--- src/rtl/que_ctrl.sv ---
// Double-ended queue controller with indexed INSERT/DELETE, which use multi-cycle shifts.
// Define QUE_CTRL_OVWR_EN to let pushes and inserts on a full queue overwrite instead of erroring.
module que_ctrl #(
  parameter int WIDTH = 4,
  parameter int DEPTH = 4,
  localparam int IW = $clog2(DEPTH + 1)
) (
  input  logic                   clk,
  input  logic                   rst_n,
  input  logic                   cmd_valid,
  output logic                   cmd_ready,
  input  logic [2:0]             cmd_op,
  input  logic [IW-1:0]          cmd_idx,
  input  logic [WIDTH-1:0]       cmd_data,
  output logic                   rsp_valid,
  output logic [WIDTH-1:0]       rsp_data,
  output logic                   rsp_err,
  output logic [DEPTH*WIDTH-1:0] q_out,
  output logic [IW-1:0]          count,
  output logic                   full,
  output logic                   empty
);

  typedef enum logic [1:0] {IDLE = 2'd0, SHIFT = 2'd1, WRITE = 2'd2} state_t;

  localparam logic [2:0] OP_NOP  = 3'd0;
  localparam logic [2:0] OP_PSHF = 3'd1;
  localparam logic [2:0] OP_PSHB = 3'd2;
  localparam logic [2:0] OP_POPF = 3'd3;
  localparam logic [2:0] OP_POPB = 3'd4;
  localparam logic [2:0] OP_INS  = 3'd5;
  localparam logic [2:0] OP_DEL  = 3'd6;
  localparam logic [WIDTH-1:0] ZERO_W = {WIDTH{1'b0}};

`ifdef QUE_CTRL_OVWR_EN
  localparam bit OVWR = 1'b1;
`else
  localparam bit OVWR = 1'b0;
`endif

  state_t           state_r, state_s;
  logic [WIDTH-1:0] q_r [DEPTH];
  logic [WIDTH-1:0] q_s [DEPTH];
  logic [IW-1:0]    count_r, count_s, ptr_r, ptr_s, idx_r, idx_s, base_s;
  logic [WIDTH-1:0] data_r, data_s, pick_s, last_s;
  logic             del_r, del_s, grow_r, grow_s;
  logic             ready_r, accept_s, full_s, empty_s;
  logic             rsp_valid_r, rsp_valid_s, rsp_err_r, rsp_err_s;
  logic [WIDTH-1:0] rsp_data_r, rsp_data_s;
  logic             full_r, empty_r;

  // Next-state, queue update and response generation.
  always_comb begin
    state_s     = state_r;
    q_s         = q_r;
    count_s     = count_r;
    ptr_s       = ptr_r;
    idx_s       = idx_r;
    data_s      = data_r;
    del_s       = del_r;
    grow_s      = grow_r;
    rsp_valid_s = 1'b0;
    rsp_err_s   = 1'b0;
    rsp_data_s  = ZERO_W;
    accept_s    = cmd_valid & ready_r;
    full_s      = (count_r == IW'(DEPTH));
    empty_s     = (count_r == IW'(0));
    // A full queue under overwrite behaves as if its last entry were already gone.
    base_s      = full_s ? IW'(DEPTH - 1) : count_r;
    pick_s      = ZERO_W;
    last_s      = ZERO_W;
    for (int i = 0; i < DEPTH; i++) begin
      pick_s = (IW'(i) == cmd_idx) ? q_r[i] : pick_s;
      last_s = (IW'(i) == count_r - IW'(1)) ? q_r[i] : last_s;
    end
    case (state_r)
      IDLE: begin
        if (accept_s) begin
          case (cmd_op)
            OP_NOP: state_s = IDLE;
            OP_PSHF: begin
              if (full_s && !OVWR) begin
                rsp_valid_s = 1'b1;
                rsp_err_s   = 1'b1;
              end else begin
                for (int i = 1; i < DEPTH; i++) q_s[i] = q_r[i-1];
                q_s[0]      = cmd_data;
                count_s     = full_s ? count_r : count_r + IW'(1);
                rsp_valid_s = 1'b1;
              end
            end
            OP_PSHB: begin
              if (full_s && !OVWR) begin
                rsp_valid_s = 1'b1;
                rsp_err_s   = 1'b1;
              end else if (full_s) begin
                for (int i = 0; i < DEPTH - 1; i++) q_s[i] = q_r[i+1];
                q_s[DEPTH-1] = cmd_data;
                rsp_valid_s  = 1'b1;
              end else begin
                for (int i = 0; i < DEPTH; i++) q_s[i] = (IW'(i) == count_r) ? cmd_data : q_s[i];
                count_s     = count_r + IW'(1);
                rsp_valid_s = 1'b1;
              end
            end
            OP_POPF: begin
              rsp_valid_s = 1'b1;
              if (empty_s) begin
                rsp_err_s = 1'b1;
              end else begin
                for (int i = 0; i < DEPTH - 1; i++) q_s[i] = q_r[i+1];
                q_s[DEPTH-1] = ZERO_W;
                rsp_data_s   = q_r[0];
                count_s      = count_r - IW'(1);
              end
            end
            OP_POPB: begin
              rsp_valid_s = 1'b1;
              if (empty_s) begin
                rsp_err_s = 1'b1;
              end else begin
                for (int i = 0; i < DEPTH; i++) q_s[i] = (IW'(i) == count_r - IW'(1)) ? ZERO_W : q_s[i];
                rsp_data_s = last_s;
                count_s    = count_r - IW'(1);
              end
            end
            OP_INS: begin
              if ((full_s && !OVWR) || (cmd_idx > base_s)) begin
                rsp_valid_s = 1'b1;
                rsp_err_s   = 1'b1;
              end else begin
                data_s  = cmd_data;
                idx_s   = cmd_idx;
                del_s   = 1'b0;
                grow_s  = !full_s;
                ptr_s   = base_s;
                state_s = (base_s == cmd_idx) ? WRITE : SHIFT;
              end
            end
            OP_DEL: begin
              if (cmd_idx >= count_r) begin
                rsp_valid_s = 1'b1;
                rsp_err_s   = 1'b1;
              end else begin
                data_s  = pick_s;
                idx_s   = cmd_idx;
                del_s   = 1'b1;
                grow_s  = 1'b0;
                ptr_s   = cmd_idx;
                state_s = (cmd_idx == count_r - IW'(1)) ? WRITE : SHIFT;
              end
            end
            default: begin
              rsp_valid_s = 1'b1;
              rsp_err_s   = 1'b1;
            end
          endcase
        end else begin
          state_s = IDLE;
        end
      end
      SHIFT: begin
        if (del_r) begin
          for (int i = 0; i < DEPTH - 1; i++) q_s[i] = (IW'(i) == ptr_r) ? q_r[i+1] : q_s[i];
          ptr_s   = ptr_r + IW'(1);
          state_s = (ptr_r == count_r - IW'(2)) ? WRITE : SHIFT;
        end else begin
          for (int i = 1; i < DEPTH; i++) q_s[i] = (IW'(i) == ptr_r) ? q_r[i-1] : q_s[i];
          ptr_s   = ptr_r - IW'(1);
          state_s = (ptr_r - IW'(1) == idx_r) ? WRITE : SHIFT;
        end
      end
      WRITE: begin
        rsp_valid_s = 1'b1;
        state_s     = IDLE;
        if (del_r) begin
          for (int i = 0; i < DEPTH; i++) q_s[i] = (IW'(i) == count_r - IW'(1)) ? ZERO_W : q_s[i];
          count_s    = count_r - IW'(1);
          rsp_data_s = data_r;
        end else begin
          for (int i = 0; i < DEPTH; i++) q_s[i] = (IW'(i) == idx_r) ? data_r : q_s[i];
          count_s = grow_r ? count_r + IW'(1) : count_r;
        end
      end
      default: state_s = IDLE;
    endcase
  end

  // State, queue storage and registered outputs.
  always_ff @(posedge clk or negedge rst_n) begin
    if (!rst_n) begin
      state_r     <= IDLE;
      for (int i = 0; i < DEPTH; i++) q_r[i] <= ZERO_W;
      count_r     <= IW'(0);
      ptr_r       <= IW'(0);
      idx_r       <= IW'(0);
      data_r      <= ZERO_W;
      del_r       <= 1'b0;
      grow_r      <= 1'b0;
      ready_r     <= 1'b0;
      rsp_valid_r <= 1'b0;
      rsp_err_r   <= 1'b0;
      rsp_data_r  <= ZERO_W;
      full_r      <= 1'b0;
      empty_r     <= 1'b1;
    end else begin
      state_r     <= state_s;
      q_r         <= q_s;
      count_r     <= count_s;
      ptr_r       <= ptr_s;
      idx_r       <= idx_s;
      data_r      <= data_s;
      del_r       <= del_s;
      grow_r      <= grow_s;
      ready_r     <= (state_s == IDLE);
      rsp_valid_r <= rsp_valid_s;
      rsp_err_r   <= rsp_err_s;
      rsp_data_r  <= rsp_data_s;
      full_r      <= (count_s == IW'(DEPTH));
      empty_r     <= (count_s == IW'(0));
    end
  end

  // Flatten storage onto the q_out bus, entry 0 in the low bits.
  always_comb begin
    q_out = {DEPTH*WIDTH{1'b0}};
    for (int i = 0; i < DEPTH; i++) q_out[i*WIDTH +: WIDTH] = q_r[i];
  end

  assign cmd_ready = ready_r;
  assign rsp_valid = rsp_valid_r;
  assign rsp_err   = rsp_err_r;
  assign rsp_data  = rsp_data_r;
  assign count     = count_r;
  assign full      = full_r;
  assign empty     = empty_r;

endmodule
--- config.mk ---
export PLATFORM = asap7
export DESIGN_NAME = que_ctrl
export DESIGN_NICKNAME = d
export VERILOG_FILES = /design/src/rtl/que_ctrl.sv
export SDC_FILE = /design/constraint.sdc
export NUM_CORES = 1
export LEC_CHECK = 0
export BUFFER_PORTS_ARGS = -buffer_cell BUFx2_ASAP7_75t_R
export CORE_UTILIZATION = 30
export CORNER = TC
export CTS_CLUSTER_SIZE = 16
export DETAILED_ROUTE_END_ITERATION = 10
export PLACE_DENSITY = 0.57
export RECOVER_POWER = 100
export SYNTH_ARGS = -nofsm -noshare
export SYNTH_HDL_FRONTEND = slang
export SYNTH_SLANG_ARGS = --single-unit
--- constraint.sdc ---
# times in ps, capacitances in fF
create_clock -name clk -period 830 [get_ports clk]
set_clock_uncertainty 10 [all_clocks]
set_input_delay 0 -clock clk [delete_from_list [all_inputs] [get_ports clk]]
set_output_delay 0 -clock clk [all_outputs]
set_load 5 [all_outputs]
Yosys cells after proc, flatten, opt, wreduce, memory -nomap -nowiden
Cells that the tools add are included.
{"block": "totals", "reg_bits": 42, "elab_cells": 189}
{"block": "classes", "addsub": 5, "magnitude_cmp": 2, "eq_ne": 54, "muxes": 88, "n_bitwise": 1, "reduce_logical": 22}
{"cell": "$mux W4", "n": 34}
{"cell": "$mux W16", "n": 6}
{"cell": "$pmux W16 S4", "n": 1}
{"cell": "$pmux W16 S3", "n": 1}
{"cell": "$ne A3 B3 Y1 const B", "n": 14}
{"cell": "$mux W3", "n": 11}
{"cell": "$eq A2 B3 Y1 const A", "n": 10}
{"cell": "$pmux W3 S2", "n": 5}
{"cell": "$pmux W4 S2", "n": 3}
{"cell": "$reduce_and A11 Y1", "n": 2}
{"cell": "$logic_not A3 Y1", "n": 7}
{"cell": "$reduce_and A10 Y1", "n": 2}
{"cell": "$ne A2 B2 Y1 const B", "n": 9}
{"cell": "$mux W2", "n": 8}
{"cell": "$eq A1 B3 Y1 const A", "n": 5}
{"cell": "$eq A3 B3 Y1 const B", "n": 5}
{"cell": "$eq A3 B3 Y1", "n": 4}
{"cell": "$mux W1", "n": 11}
{"cell": "$reduce_and A5 Y1", "n": 2}
{"cell": "$mux W8", "n": 1}
{"cell": "$add A3 B1 Y3 const B", "n": 2}
{"cell": "$eq A3 B2 Y1 const B", "n": 2}
{"cell": "$pmux W1 S2", "n": 3}
{"cell": "$pmux W2 S3", "n": 1}
{"cell": "19 further kinds", "n": 23}

Longest topological paths before layout
{"block": "logic_depth", "ltp_word": 10, "ltp_mapped": 8}

Least setup slack after synthesis
No wires, ideal clock.
{"block": "synth_timing", "path_type": "reg-to-reg", "startpoint": "register count_r[1] (netlist: count[1])", "endpoint": "register q_r, in the netlist q_out[10]", "setup_ps": 27.3, "arrival_ps": 277.3, "required_time_ps": 792.7, "setup_slack_ps": 515.5, "path_stages_with_launch": 7, "n_path_buf": 2, "path_cell_list": "DFFASRHQNx1 BUFx12f BUFx2 OR3x1 AO222x2 OR3x1 OAI22x1"}
{"block": "synth_via", "elab_chain_cells": 7}
{"item": "start: declaration", "line": "44", "text": "logic [IW-1:0] count_r, count_s, ptr_r, ptr_s, idx_r, idx_s, base_s;"}
{"item": "start signal: assignment", "line": "209", "text": "count_r <= count_s;"}
{"item": "$sub A3 B1 Y3", "line": "122, 177"}
{"item": "$eq A2 B3 Y1", "line": "122, 177"}
{"item": "$mux W4"}
{"item": "$mux W16"}
{"item": "$pmux W16 S4"}
{"item": "$mux W16"}
{"item": "$pmux W16 S3"}
{"item": "end signal: assignment", "line": "208", "text": "q_r <= q_s;"}
{"item": "end: declaration", "line": "42", "text": "logic [WIDTH-1:0] q_r [DEPTH];"}
Parallel ways exist; a longest one is shown, timed or not. The select of a mux whose other input is x is not followed.
A chain may end at the register's enable or synchronous reset.

Worst setup path in the final report
{"block": "layout_timing", "startpoint": "register count_r[0] (netlist: count[0])", "endpoint": "register q_r, in the netlist q_out[15]"}
Same word-level chain as after synthesis.

==> out/results.txt <==
Peak VDD IR = 1.33 mV
Overall Power = 0.000466 W
Seq cells post-synth = 42
largest net degree at the start of global routing = 42
commonest non-fill, non-tap cells in the layout = BUFx2, INVx1, DFFASRHQNx1, TIEHIx1, NAND2x1
Longest Clk Path Bufs = 2
outcome = finished clean
static leakage = 45.9 nW
Final Hold Fails = 0
commonest non-fill, non-tap cell in the layout = BUFx2
Slew Limit Headroom = 24.1%
initial DRC count = 185
Top FF cell, synth = DFFASRHQNx1
H-tree depth = 2
critical path launch point type = flip-flop
die area = 254 sq um
NetSw = 0.000233 W
Filler Cells Inserted = 951
footprint of the multi-input gates = 35.6 sq um
Synth cell types = 51
core area = 191 sq um
ys async rst share = 100%
Std-Cell Rows = 51
Global Route Usage Sum = 7.68%
Final ANT Viol Nets = 0
register area = 15.9 sq um
DR vias/cell = 7.52
I/O pin cnt = 41
sequential power share = 29.6%
Die H = 15.9 um
endpoints failing setup = 0
TritonCTS Buffers = 5
Seq/Total Area, Yosys = 27.3%
Diodes inserted = 0
Syn-to-layout area delta = 10.1%
clk sinks = 42
Crit Path Max Fanout = 24
critical path class = flip-flop to flip-flop
Overflow after GRT = 0
Vias = 4803
share of layout cells above drive strength 1 = 33.1%
initial cell density of the core = 30.5%
Crit. End Element = flip-flop
Synth Warn # = 1
setup TNS = 0 ps
die width = 15.9 um
wire length of the first global-routing pass = 2.37 mm
Clk pwr share = 7.6%
hpwl dp = 1.16 mm
synthesized area = 58.2 sq um
final wirelength = 1.57 mm
WHS = 4.00 ps
Mean Syn Cell Area = 0.127 sq um
Avg WL per Cell = 2.45 um
drt pass-1 iters = 4
nets@finish = 549
TritonCTS clock tree = built
final period utilization = 54.1%
final number of max-transition violations = 0
RSZ-0062 raised after global routing = no
WP data required = 862 ps
vias in the first global route = 4177
gp weighted congestion = 0.586
clock slew at reported path FFs = 27 ps
maxcap violations = 0
drc violations = 0
FMAX = 2230 MHz
Tmin final = 449 ps
arrival time of the worst setup path = 482 ps
Clock Latency Late Sink = 61 ps
Hold Crit Class = input port to flip-flop
Internal = 0.000233 W
clock root buffer = BUFx4
PwrDens = 7270 nW/um^2
Comb power frac = 62.8%
Port Buf Inserts = 40
Post-Syn Instances = 459
measured slew at the worst slew-check pin = 243 ps
Switching Fraction = 50.0%
==> cell type report <==
| type | instances | area share [%] |
|---|---|---|
| inverter | 55 | 3.78 |
| clock buffer | 6 | 0.910 |
| timing repair buffer | 63 | 7.17 |
| tap | 102 | 4.64 |
| clock inverter | 2 | 0.250 |
| multi-input combinational | 327 | 55.5 |
| tie | 42 | 2.87 |
| sequential | 42 | 24.8 |
==> timing repair <==
| item | CTS | global route |
|---|---|---|
| gates resized for setup | 0 | 0 |
| hold endpoints to repair | 70 | 0 |
| hold buffers | 23 | 0 |
| setup buffers | 0 | 0 |
==> worst max-delay path, stage by stage (launching register included) <==
cell	delay [ps]
DFFASRHQNx1	158
INVx1	56
AND3x1	48
OA222x2	46
NAND3x1	41
AOI21x1	38
OAI22x1	22
==> metal layers <==
layer,wire length [um],GRT usage (%),vias up
M7,0,0,-
M2,628,18.6,2716
M1,-,-,1748
M6,0,0,0
M4,168,2.51,19
M5,17,1.16,0
M3,751,15.1,320
==> per-stage QoR <==
step / worst slack [ps] / area [sq um] / cells / utilization, %
floorplan: 515 / 60.0 / 500 / -
global placement: 432 / 62.3 / 608 / 32.6
detailed placement: 427 / 62.3 / 608 / 32.6
CTS: 425 / 64.7 / 639 / 33.9
global route: 365 / 64.1 / 639 / 33.5
finish: 381 / 64.1 / 639 / 33.5
==> sequential cells by signal (all words and copies together) (netlist names) <==
register   count
q_out         16
data_r         4
rsp_data       4
count          3
idx_r          3
ptr_r          3
state_r        2
cmd_ready      1
del_r          1
empty          1
full           1
grow_r         1
rsp_err        1
rsp_valid      1
==> final timing paths <==
check,from,endpoint,slack [ps],depth (start not counted)
setup / recovery,count[0],q_out[15],381,6
hold / removal,cmd_valid,rsp_valid,4,6
setup reg to reg,count[0],q_out[15],381,6
hold reg to reg,data_r[0],rsp_data[0],47,1
max in group asynchronous,rst_n,cmd_ready,709,7
min in group asynchronous,rst_n,empty,11,7
==> power groups by stage <==
| stage | sequential, W | clock (W) | combinational (W) |
|---|---|---|---|
| finish | 0.000138 | 0.0000352 | 0.000293 |
| global route | 0.000140 | 0.0000380 | 0.000305 |
| CTS | 0.000138 | 0.0000362 | 0.000296 |
| detailed placement | 0.000139 | 0 | 0.000293 |
| global placement | 0.000139 | 0 | 0.000292 |
| floorplan | 0.000108 | 0 | 0.000290 |
==> cells in the mapped netlist (all sizes together) (9+ instances only) <==
library cell   n  area [sq um]
AND2          12          1.11
AND3          26          2.29
AND4           9         0.948
AO21          34          2.97
AOI21         13          1.52
BUF           34          3.63
DFFASRHQN     42          15.9
INV           55          2.48
NAND2         40          3.67
NOR2          15          1.31
OA21          20          2.04
OA211         28          3.27
OAI22         27          3.94
OR2           13          1.17
OR3           25          2.25
XNOR2         10          1.65
==> logic make-up (layout without fill, tap and decap cells) <==
logic type	count (synthesis)	in the layout	share of synthesized area (%)
simple gates	157	157	26.4
other cells	1	42	0.0751
buf+inv	89	126	10.5
xor+xnor	14	14	3.93
flops	42	42	27.3
compound gates	156	156	31.7
Note: power is estimated with default switching activity, not from simulation.
